### src/rtl/risc16_pkg.sv
// Shared definitions for the multi-cycle RiSC-16 core: opcodes, FSM states
// and instruction field helpers.
package risc16_pkg;

   localparam logic [2:0] OP_ADD  = 3'b000;
   localparam logic [2:0] OP_ADDI = 3'b001;
   localparam logic [2:0] OP_NAND = 3'b010;
   localparam logic [2:0] OP_LUI  = 3'b011;
   localparam logic [2:0] OP_SW   = 3'b100;
   localparam logic [2:0] OP_LW   = 3'b101;
   localparam logic [2:0] OP_BEQ  = 3'b110;
   localparam logic [2:0] OP_JALR = 3'b111;

   typedef enum logic [2:0] {
      FETCH = 3'd0,
      LATCH = 3'd1,
      EXEC  = 3'd2,
      MEM   = 3'd3,
      WB    = 3'd4,
      HALT  = 3'd5
   } state_e;

   function automatic logic [2:0] get_op(input logic [15:0] ir);
      return ir[15:13];
   endfunction

   function automatic logic [2:0] get_ra(input logic [15:0] ir);
      return ir[12:10];
   endfunction

   function automatic logic [2:0] get_rb(input logic [15:0] ir);
      return ir[9:7];
   endfunction

   function automatic logic [2:0] get_rc(input logic [15:0] ir);
      return ir[2:0];
   endfunction

   // 7-bit signed immediate widened to the datapath width
   function automatic logic [15:0] sext7(input logic [15:0] ir);
      return {{9{ir[6]}}, ir[6:0]};
   endfunction

   function automatic logic [9:0] get_imm10(input logic [15:0] ir);
      return ir[9:0];
   endfunction

endpackage

### src/rtl/risc16_regfile.sv
// 8x16 register file: r0 reads as zero and ignores writes, two operand read
// ports plus a debug read port, one write port.
module risc16_regfile (
   input  logic        clk,
   input  logic        rst_n,
   input  logic        we_i,
   input  logic [2:0]  waddr_i,
   input  logic [15:0] wdata_i,
   input  logic [2:0]  raddr_a_i,
   output logic [15:0] rdata_a_o,
   input  logic [2:0]  raddr_b_i,
   output logic [15:0] rdata_b_o,
   input  logic [2:0]  raddr_d_i,
   output logic [15:0] rdata_d_o
);

   logic [15:0] regs_q [1:7];
   logic [15:0] rf     [8];

   // r0 is a constant; only r1..r7 hold state
   assign rf[0] = '0;
   for (genvar g = 1; g < 8; g++) begin : g_view
      assign rf[g] = regs_q[g];
   end

   // register write, r0 never matches a storage slot
   always_ff @(posedge clk or negedge rst_n) begin
      if (!rst_n) begin
         for (int i = 1; i < 8; i++) regs_q[i] <= '0;
      end else begin
         for (int i = 1; i < 8; i++) begin
            if (we_i && (waddr_i == 3'(i))) regs_q[i] <= wdata_i;
         end
      end
   end

   assign rdata_a_o = rf[raddr_a_i];
   assign rdata_b_o = rf[raddr_b_i];
   assign rdata_d_o = rf[raddr_d_i];

endmodule

### src/rtl/risc16_mc_core.sv
// Multi-cycle RiSC-16 core. FETCH/LATCH/EXEC for every instruction; loads and
// stores add MEM (wait for gnt) and loads add WB (wait for rvalid).
module risc16_mc_core
   import risc16_pkg::*;
#(
   parameter int unsigned PC_W     = 8,
   parameter int unsigned DMEM_AW  = 8,
   parameter int unsigned RESET_PC = 0
) (
   input  logic               clk,
   input  logic               rst_n,
   output logic [PC_W-1:0]    imem_addr,
   input  logic [15:0]        imem_rdata,
   output logic               dmem_req,
   output logic               dmem_we,
   output logic [DMEM_AW-1:0] dmem_addr,
   output logic [15:0]        dmem_wdata,
   input  logic               dmem_gnt,
   input  logic               dmem_rvalid,
   input  logic [15:0]        dmem_rdata,
   output logic               retire,
   output logic               halted,
   output logic [PC_W-1:0]    pc_o,
   input  logic [2:0]         dbg_raddr,
   output logic [15:0]        dbg_rdata
);

   state_e               state_q, state_d;
   logic [PC_W-1:0]      pc_q, pc_d;
   logic [15:0]          ir_q, ir_d;
   logic [DMEM_AW-1:0]   ea_q, ea_d;
   logic [15:0]          wd_q, wd_d;

   logic [2:0]           op, ra, rb, rc;
   logic [15:0]          simm;
   logic [9:0]           imm10;

   logic [2:0]           rf_raddr_b;
   logic [15:0]          rf_rdata_a, rf_rdata_b;
   logic                 rf_we;
   logic [15:0]          rf_wdata;

   logic [PC_W-1:0]      pc_inc;
   logic                 use_rc;

   assign op    = get_op(ir_q);
   assign ra    = get_ra(ir_q);
   assign rb    = get_rb(ir_q);
   assign rc    = get_rc(ir_q);
   assign simm  = sext7(ir_q);
   assign imm10 = get_imm10(ir_q);

   // Port A always reads rb. Port B reads rc for the two register-register
   // ALU ops and ra otherwise (BEQ compare, SW store data).
   assign use_rc     = (op == OP_ADD) || (op == OP_NAND);
   assign rf_raddr_b = use_rc ? rc : ra;

   assign pc_inc = pc_q + PC_W'(1);

   risc16_regfile u_rf (
      .clk       (clk),
      .rst_n     (rst_n),
      .we_i      (rf_we),
      .waddr_i   (ra),
      .wdata_i   (rf_wdata),
      .raddr_a_i (rb),
      .rdata_a_o (rf_rdata_a),
      .raddr_b_i (rf_raddr_b),
      .rdata_b_o (rf_rdata_b),
      .raddr_d_i (dbg_raddr),
      .rdata_d_o (dbg_rdata)
   );

   // architectural state and latched memory operands
   always_ff @(posedge clk or negedge rst_n) begin
      if (!rst_n) begin
         state_q <= FETCH;
         pc_q    <= PC_W'(RESET_PC);
         ir_q    <= '0;
         ea_q    <= '0;
         wd_q    <= '0;
      end else begin
         state_q <= state_d;
         pc_q    <= pc_d;
         ir_q    <= ir_d;
         ea_q    <= ea_d;
         wd_q    <= wd_d;
      end
   end

   // next-state, register writeback and retire pulse
   always_comb begin
      state_d  = state_q;
      pc_d     = pc_q;
      ir_d     = ir_q;
      ea_d     = ea_q;
      wd_d     = wd_q;
      rf_we    = 1'b0;
      rf_wdata = '0;
      retire   = 1'b0;

      unique case (state_q)
         FETCH: state_d = LATCH;

         LATCH: begin
            ir_d    = imem_rdata;
            state_d = EXEC;
         end

         EXEC: begin
            // common single-pass completion; memory ops and halt override
            state_d = FETCH;
            pc_d    = pc_inc;
            retire  = 1'b1;
            unique case (op)
               OP_ADD: begin
                  rf_we    = 1'b1;
                  rf_wdata = rf_rdata_a + rf_rdata_b;
               end
               OP_ADDI: begin
                  rf_we    = 1'b1;
                  rf_wdata = rf_rdata_a + simm;
               end
               OP_NAND: begin
                  rf_we    = 1'b1;
                  rf_wdata = ~(rf_rdata_a & rf_rdata_b);
               end
               OP_LUI: begin
                  rf_we    = 1'b1;
                  rf_wdata = {imm10, 6'b0};
               end
               OP_BEQ: begin
                  if (rf_rdata_a == rf_rdata_b) pc_d = pc_inc + PC_W'(simm);
               end
               OP_JALR: begin
                  if (simm != '0) begin
                     state_d = HALT;
                     pc_d    = pc_q;
                     retire  = 1'b0;
                  end else begin
                     // target comes from the pre-write read, so ra == rb works
                     rf_we    = 1'b1;
                     rf_wdata = 16'(pc_inc);
                     pc_d     = PC_W'(rf_rdata_a);
                  end
               end
               default: begin
                  // SW / LW: capture operands so the bus stays stable in MEM
                  ea_d    = DMEM_AW'(rf_rdata_a + simm);
                  wd_d    = rf_rdata_b;
                  state_d = MEM;
                  pc_d    = pc_q;
                  retire  = 1'b0;
               end
            endcase
         end

         MEM: begin
            if (dmem_gnt) begin
               if (op == OP_SW) begin
                  pc_d    = pc_inc;
                  retire  = 1'b1;
                  state_d = FETCH;
               end else begin
                  state_d = WB;
               end
            end
         end

         WB: begin
            // only a response after the grant cycle is taken
            if (dmem_rvalid) begin
               rf_we    = 1'b1;
               rf_wdata = dmem_rdata;
               pc_d     = pc_inc;
               retire   = 1'b1;
               state_d  = FETCH;
            end
         end

         HALT: state_d = HALT;

         default: state_d = FETCH;
      endcase
   end

   assign imem_addr  = pc_q;
   assign pc_o       = pc_q;
   assign halted     = (state_q == HALT);
   assign dmem_req   = (state_q == MEM);
   assign dmem_we    = (state_q == MEM) && (op == OP_SW);
   assign dmem_addr  = ea_q;
   assign dmem_wdata = wd_q;

endmodule

### config.mk
export PLATFORM = asap7
export DESIGN_NAME = risc16_mc_core
export DESIGN_NICKNAME = d
export VERILOG_FILES = /design/src/rtl/risc16_pkg.sv /design/src/rtl/risc16_regfile.sv /design/src/rtl/risc16_mc_core.sv
export SDC_FILE = /design/constraint.sdc
export NUM_CORES = 1
export LEC_CHECK = 0
export BUFFER_PORTS_ARGS = -buffer_cell BUFx2_ASAP7_75t_R
export CORE_MARGIN = 0.5
export CORE_UTILIZATION = 35
export CORNER = BC
export CTS_CLUSTER_DIAMETER = 20
export DETAILED_ROUTE_END_ITERATION = 10
export PLACE_DENSITY = 0.55
export RECOVER_POWER = 100
export SYNTH_ARGS = -nofsm -noshare
export SYNTH_HDL_FRONTEND = slang
export SYNTH_SLANG_ARGS = --single-unit
### constraint.sdc
# times in ps, capacitances in fF
create_clock -name clk -period 530 [get_ports clk]
set_clock_uncertainty 10 [all_clocks]
set_input_delay 53 -clock clk [delete_from_list [all_inputs] [get_ports clk]]
set_output_delay 53 -clock clk [all_outputs]
set_load 2 [all_outputs]
======== After elaboration in Yosys (flattened, before gate mapping) ========
Cells that the tools add are included.
word-level totals
  register bits after elaboration ......... 163
  bits of input ports ..................... 39
  output and inout bits ................... 60
operators by class
  add/subtract/negate cells ............... 4
  magnitude comparators ................... 3
  equality and inequality tests ........... 24
  mux-type cells .......................... 35
  bitwise operators ....................... 6
  reduce and logical (&&, ||, !) cells .... 19
operators with widths
  operator                                                          count
  16-bit binary-select mux with 3-bit select                        3
  16-bit 2-to-1 mux                                                 7
  16-bit case mux with 5 select lines                               1
  8-bit 2-to-1 mux                                                  6
  8-bit case mux with 3 select lines                                2
  16-bit adder                                                      2
  16-bit case mux with 2 select lines                               1
  3-bit == test (second input constant)                             9
  3-bit by 2-bit == test with 1-bit output (second input constant)  6
  3-bit case mux with 6 select lines                                1
  16-bit bitwise AND                                                1
  16-bit == test                                                    1
  16-bit inverter                                                   1
  16-bit nonzero test                                               1
  3-bit 2-to-1 mux                                                  5
  4-bit >= comparator (second input constant)                       3
  3-bit inverter with 4-bit output                                  3
  3-bit by 1-bit == test with 1-bit output (second input constant)  3
  8-bit by 1-bit adder with 8-bit output (second input constant)    1
  8-bit adder                                                       1
  1-bit logical AND                                                 8
  3-bit logical NOT                                                 2
  1-bit case mux with 2 select lines                                3
  3-bit case mux with 2 select lines                                1
  14 further kinds                                                  19

======== Logic depth before layout (Yosys ltp) ========
Gate-level depths: netlist of the first run.
  depth in word-level cells ............... 11
  gate-level depth with buffers ........... 18
  gate-level depth less buffers ........... 14

======== Hierarchy ========
From an unflattened synthesis of the first run, not the netlist that was laid out.
second synthesis, totals
  cell total of the unflattened synthesis .. 1569
  area total of the unflattened synthesis .. 203.187 um^2
by module, submodules not included
  module          instances  cells an instance  area an instance (um^2)
  risc16_regfile  1          941                125.825
  risc16_mc_core  1          628                77.361

======== Least setup slack after synthesis of the first run ========
No wires, ideal clock.
  path type ............................... reg2reg
  start ................................... register ir_q[1]
  end ..................................... register u_rf.regs_q[110] (netlist bit)
  setup time .............................. 14.7 ps
  data arrival time ....................... 375.9 ps
  required time ........................... 505.3 ps
  setup slack ............................. 129.4 ps
  stages on the path, launching flop included .. 19
  path buffers ............................ 4
  cell sequence ........................... DFFASRHQNx1 -> BUFx4f -> NAND3x2 -> OAI21x1 -> BUFx3 -> BUFx3 -> AOI21x1 -> AO221x1 -> AND2x2 -> INVx1 -> FAx1 -> INVx1 -> OA211x2 -> OA31x2 -> OR4x1 -> AOI211x1 -> AO21x1 -> BUFx2 -> OA31x2
between the ends
  word-level cells in the longest chain between the ends .. 9
ends and longest elaborated chain
  what                                                  line                  source
  start, declared                                       risc16_mc_core.sv:30  logic [15:0] ir_q, ir_d;
  start signal, assigned                                risc16_mc_core.sv:85  ir_q <= ir_d;
  branches (longest 9 deep; another with 16-bit adder)  n/a
  end signal, assigned by index                         risc16_regfile.sv:32  if (we_i && (waddr_i == 3'(i))) regs_q[i] <= wdata_i;
  end, declared                                         risc16_regfile.sv:17  logic [15:0] regs_q [1:7];
Parallel ways; which one is timed is not known. The select of a mux whose other input is x is not followed.
A chain may end at the register's enable or synchronous reset.

======== Worst setup path in the final report of the first run ========
  start ................................... register ir_q[13]
  end ..................................... register u_rf.regs_q[105] (netlist bit)
between the ends
  word-level cells in the longest chain between the ends .. 11
ends and longest elaborated chain
  what
  branches (longest 11 deep; another with 16-bit adder)
Parallel ways; which one is timed is not known. The select of a mux whose other input is x is not followed.

==> out/results.tsv, run 1 <==
metric	value	unit
CTS tree	done	
CP max FO	14	
final hold vios	0	
Die H	26.3	um
M3 Routed Length	3410	um
share of cells above drive strength 1	36.0	%
Post-route DRC	0	
worst hold path depth	4	
Final Critical Period	498	ps
R2R Path End	u_rf.regs_q[105]$_DFFE_PN0P_	
Synth area leader	DFFASRHQNx1	
Adder-Cell Fraction of Synth Area	1.42	%
DRT iter0 DRCs	518	
CP startpoint kind	register	
Placed Area	238	um2
Synth Flop Type	DFFASRHQNx1	
maximum capacitance violations	0	
commonest non-fill, non-tap cells in the layout	229 x AO21x1, 163 x DFFASRHQNx1, 163 x TIEHIx1, 150 x NAND2x1, 149 x OA21x2	
largest net degree at the start of global routing	61	
Clk Latency, worst-skew pair	72	ps
Yosys reg bits	163	
main combinational cell family by area after synthesis	compound AO/OA/AOI/OAI gates	
PortBufs	98	
Core ar.	635	um2
Antenna diodes	0	
final setup vio count	0	
Synth Warn #	1	
reg2reg path depth	12	
Simple-Gate Fraction of Synth Area	22.1	%
drt first pass iters	7	
reg-to-reg slack, setup	32	ps
XOR/XNOR share of the synthesized area	2.71	%
initial cell density of the core	35.4	%
CTS max path bufs	2	
M2 Wirelength	2850	um
Seq/Total Area, Yosys	27.5	%
CTS Buf Count	17	
Vias per Instance	8.67	
reg2reg start	ir_q[13]$_DFFE_PN0P_	
M4 Routed Length	810	um
WL per Instance	3.22	um
Post-Syn Area	225	um2
global-route usage over all layers	12.1	%
DP HPWL	5450	um
crit path DAT	542	ps
unrepaired setup endpoints after global routing	false	
area grow syn2layout	9.97	%
cell count after synthesis	1780	
worst min-delay path category	in2reg	
TNS Setup	0	ps
die area	693	um2
total gr overflow	0	
first-pass GRT wire length	10300	um
Die W	26.3	um
hold path startpoint	dmem_rvalid	
compound-cell area share of the yosys netlist	38.6	%
io pins	99	
fin area	247	um2
actual slew at the worst max-slew pin	219	ps
Worst Hold End	state_q[2]$_DFFE_PN0P_	
Final Cycle Share	93.9	%
asr flop ratio synth	100	%
post-synth top area share	27.5	%
Slew Limit Fails	0	
routed wire length	7200	um
Routed Antenna Nets	0	
Final Wtd Congestion	0.653	
Fmax	2010	MHz
# rows	93	
Yosys cell types	53	
Crit. End Element	register	
Synth area leaders	DFFASRHQNx1 28%, AO21x1 8.9%, OA21x2 6.8%, NAND2x1 5.8%, AND2x2 5.3%	
Worst slew margin	31.6	%
CP required	574	ps
via count	19400	
most common cell after layout, fill and taps aside	AO21x1	
clock transition at the registers of the reported paths	11	ps
syn avg cell area	0.126	um2
root buffer cell	BUFx8	
postcts setup bufs	0	
outcome	completed	
CP Class	reg2reg	
clk sinks	163	
H-tree lvl count	4	
vias in the first global route	16200	
layout net count	2037	
==> per-layer routing <==
layer	global-route usage [%]	up-vias
M4	3.74	130
M2	30.2	11100
M5	1.95	2
M7	0	-
M6	0	0
M1	-	6664
M3	23.5	1512
==> final cells by class <==
cell class	count	area, um2
fill	3238	388
multi-input combinational	1344	145
sequential	163	61.8
timing repair buffer	171	13.1
tie	163	7.13
tap	233	6.79
clock buffer	24	6.44
inverter	132	5.80
clock inverter	6	0.539
==> per-stage QoR <==
step                hold slack (ps)  utilization (%)  std cells  setup WS (ps)
CTS                           0.191             38.8       2220           52.2
global placement               29.3             37.5       2172           64.1
floorplan                      26.1                -       1942            129
global route                   2.92             38.9       2236           21.0
finish                         4.62             38.9       2236           32.2
detailed placement             29.7             37.5       2172           55.7
==> state kept, by name, summed over array words and instances, names as in the netlist <==
name / count
u_rf.regs_q: 112
state_q: 3
dmem_addr: 8
imem_addr: 8
ir_q: 16
dmem_wdata: 16
==> synthesized netlist by cell type (24+ instances only) <==
cell	number
OA21x2	149
INVx1	131
OR3x1	47
NOR2x1	89
XNOR2x2	31
AND2x2	136
OA211x2	80
AO221x1	66
BUFx2	118
OAI21x1	51
AND3x1	41
AO21x1	229
AO22x1	24
AOI22x1	25
OR2x2	33
NAND2x1	150
DFFASRHQNx1	163
==> how the worst max path moves through the flow <==
stage                              start                           end  slack, ps  cells after the start
floorplan            ir_q[1]$_DFFE_PN0P_  u_rf.regs_q[110]$_DFFE_PN0P_        129                     18
global placement    ir_q[15]$_DFFE_PN0P_   u_rf.regs_q[30]$_DFFE_PN0P_         64                     13
detailed placement  ir_q[13]$_DFFE_PN0P_  u_rf.regs_q[110]$_DFFE_PN0P_         56                     13
CTS                 ir_q[13]$_DFFE_PN0P_   u_rf.regs_q[14]$_DFFE_PN0P_         52                     13
global route        ir_q[15]$_DFFE_PN0P_  u_rf.regs_q[105]$_DFFE_PN0P_         21                     12
finish              ir_q[13]$_DFFE_PN0P_  u_rf.regs_q[105]$_DFFE_PN0P_         32                     12
==> cell families after synthesis <==
family | Yosys count
flip-flops | 163
XOR/XNOR | 38
adder cells (fa/ha/maj) | 21
buffers and inverters | 272
other | 1
AND/OR/NAND/NOR | 544
AO/OA/AOI/OAI | 741
==> what timing repair did <==
item | in CTS | in global routing
endpoints found under the hold margin | 29 | 16
resized for setup | 0 | 0
setup endpoints to repair | 0 | 0
hold buffers | 18 | 16
==> worst max-delay path, cell delays in order, from the launching register on <==
cell,delay [ps]
DFFASRHQNx1,70
NAND3x2,43
OAI21x1,44
BUFx2,39
AOI21x1,14
AOI221x1,35
OR3x1,36
AO22x1,25
OR4x1,40
AO221x1,32
AND4x1,15
OR3x1,36
AO221x1,29
Power of run 1 is left out: the tool's default activity adds up to more than one toggle a clock period on the data nets, which glitch-free logic cannot reach.
==> run 2: changes to the inputs <==
Clock period 530 ps to 560 ps, I/O delays scaled along.
==> out/results.tsv, run 2 (synthesis gave the netlist of run 1 again) <==
metric	value	unit
outcome	completed	
reg-to-reg slack, setup	27	ps
Cell Count, Final, Fillers Out	2218	
layout net count	2017	
CP bufs+invs	0	
crit path cell chain	NAND3x2 -> OAI21x1 -> AND2x4 -> AO22x1 -> OR3x1 -> AO22x1 -> OR4x1 -> AO221x1 -> AND4x1 -> OR3x1 -> AO221x1	
postcts setup bufs	0	
WL per Instance	3.26	um
maximum capacitance violations	0	
global-route usage over all layers	12.3	%
Antenna diodes	0	
root buffer cell	BUFx8	
Clk Latency, worst-skew pair	73	ps
# rows	93	
Crit-path slowest cell	DFFASRHQNx1	
Die H	26.3	um
Crit. End Element	register	
via count	19300	
CP startpoint kind	register	
Final Cycle Share	95.2	%
Final Critical Period	533	ps
DP HPWL	5320	um
vias in the first global route	16200	
critical path startpoint	ir_q[13]$_DFFE_PN0P_	
crit path DAT	578	ps
die area	693	um2
reg2reg path depth	11	
PortBufs	98	
crit-path leading delay family	simple AND/OR/NAND/NOR gates	
Die W	26.3	um
CP max FO	18	
largest net degree at the start of global routing	72	
Most flops, register	u_rf.regs_q	
placed cell count	2157	
CP required	605	ps
drt first pass iters	4	
H-tree lvl count	4	
Post-CTS Resized	0	
CTS Buf Count	17	
CTS max path bufs	2	
routed wire length	7230	um
Vias per Instance	8.70	
share of cells above drive strength 1	35.3	%
TNS Setup	0	ps
critical path depth in cells	11	
Worst slew margin	7.01	%
total gr overflow	0	
commonest non-fill, non-tap cells in the layout	229 x AO21x1, 163 x DFFASRHQNx1, 163 x TIEHIx1, 150 x NAND2x1, 149 x OA21x2	
initial cell density of the core	35.4	%
Fmax	1880	MHz
DRT iter0 DRCs	645	
Core ar.	635	um2
clock transition at the registers of the reported paths	12	ps
Critical Path End	u_rf.regs_q[41]$_DFFE_PN0P_	
Slew Limit Fails	0	
CP peak stage delay	85	ps
io pins	99	
most common cell after layout, fill and taps aside	AO21x1	
CTS tree	done	
first-pass GRT wire length	10300	um
Post-route DRC	0	
hold_buf cts	17	
Final Wtd Congestion	0.640	
WHS	0.449	ps
Routed Antenna Nets	0	
unrepaired setup endpoints after global routing	false	
clk sinks	163	
reg2reg start	ir_q[13]$_DFFE_PN0P_	
final hold vios	0	
max reg flops	112	
R2R Path End	u_rf.regs_q[41]$_DFFE_PN0P_	
area grow syn2layout	9.53	%
final setup vio count	0	
worst min-delay path category	in2reg	
actual slew at the worst max-slew pin	298	ps
CP Class	reg2reg	
[run 2: cell count changes in the layout (fill, tap and decap cells not counted), moves of 2 or more]
cell,change
BUFx2,-14
AO22x1,+2
INVx3,+2
AO22x2,-2
CKINVDCx5p33,+3
BUFx3,-7
[run 2: worst min-delay path by stage]
stage / from / to / slack, ps / cells after the start
after detailed placement: dmem_wdata[4]$_DFFE_PN0P_ / dmem_wdata[4]$_DFFE_PN0P_ / 29 / 1
final: imem_rdata[6] / ir_q[6]$_DFFE_PN0P_ / 0.4 / 3
after CTS: imem_rdata[7] / ir_q[7]$_DFFE_PN0P_ / 3 / 2
after floorplan: dmem_wdata[4]$_DFFE_PN0P_ / dmem_wdata[4]$_DFFE_PN0P_ / 27 / 1
after global routing: imem_rdata[6] / ir_q[6]$_DFFE_PN0P_ / 0.1 / 3
after global placement: dmem_wdata[4]$_DFFE_PN0P_ / dmem_wdata[4]$_DFFE_PN0P_ / 29 / 1
[run 2: cell type report]
type                       count  area (um2)
clock buffer                  20        5.89
sequential                   163        61.8
timing repair buffer         151        11.5
inverter                     132        5.80
tie                          163        7.13
fill                        3226         389
clock inverter                12        1.75
multi-input combinational   1344         145
tap                          233        6.79
[run 2: worst register-to-register path, stage by stage (launching register included)]
cell and delay, ps:
DFFASRHQNx1 85, NAND3x2 51, OAI21x1 55, AND2x4 46
AO22x1 44, OR3x1 38, AO22x1 27, OR4x1 41
AO221x1 34, AND4x1 15, OR3x1 36, AO221x1 33
[run 2: metrics by stage]
step | area (um2) | setup WS, ps | utilization [%]
finish | 246 | 27.1 | 38.8
global route | 246 | 19.0 | 38.8
global placement | 237 | 57.1 | 37.3
floorplan | 232 | 159 | -
detailed placement | 237 | 51.1 | 37.3
CTS | 245 | 44.7 | 38.7
[run 2: layer usage]
metal,GRT usage (%),part of all wire (%),vias up,wire length (um)
M1,-,-,6625,-
M2,30.0,39,11100,2850
M3,24.1,48,1379,3450
M4,3.90,11,159,778
M5,2.04,2.1,2,151
M6,0,0,0,0
M7,0,0,-,0
Power of run 2 is left out for the same reason.
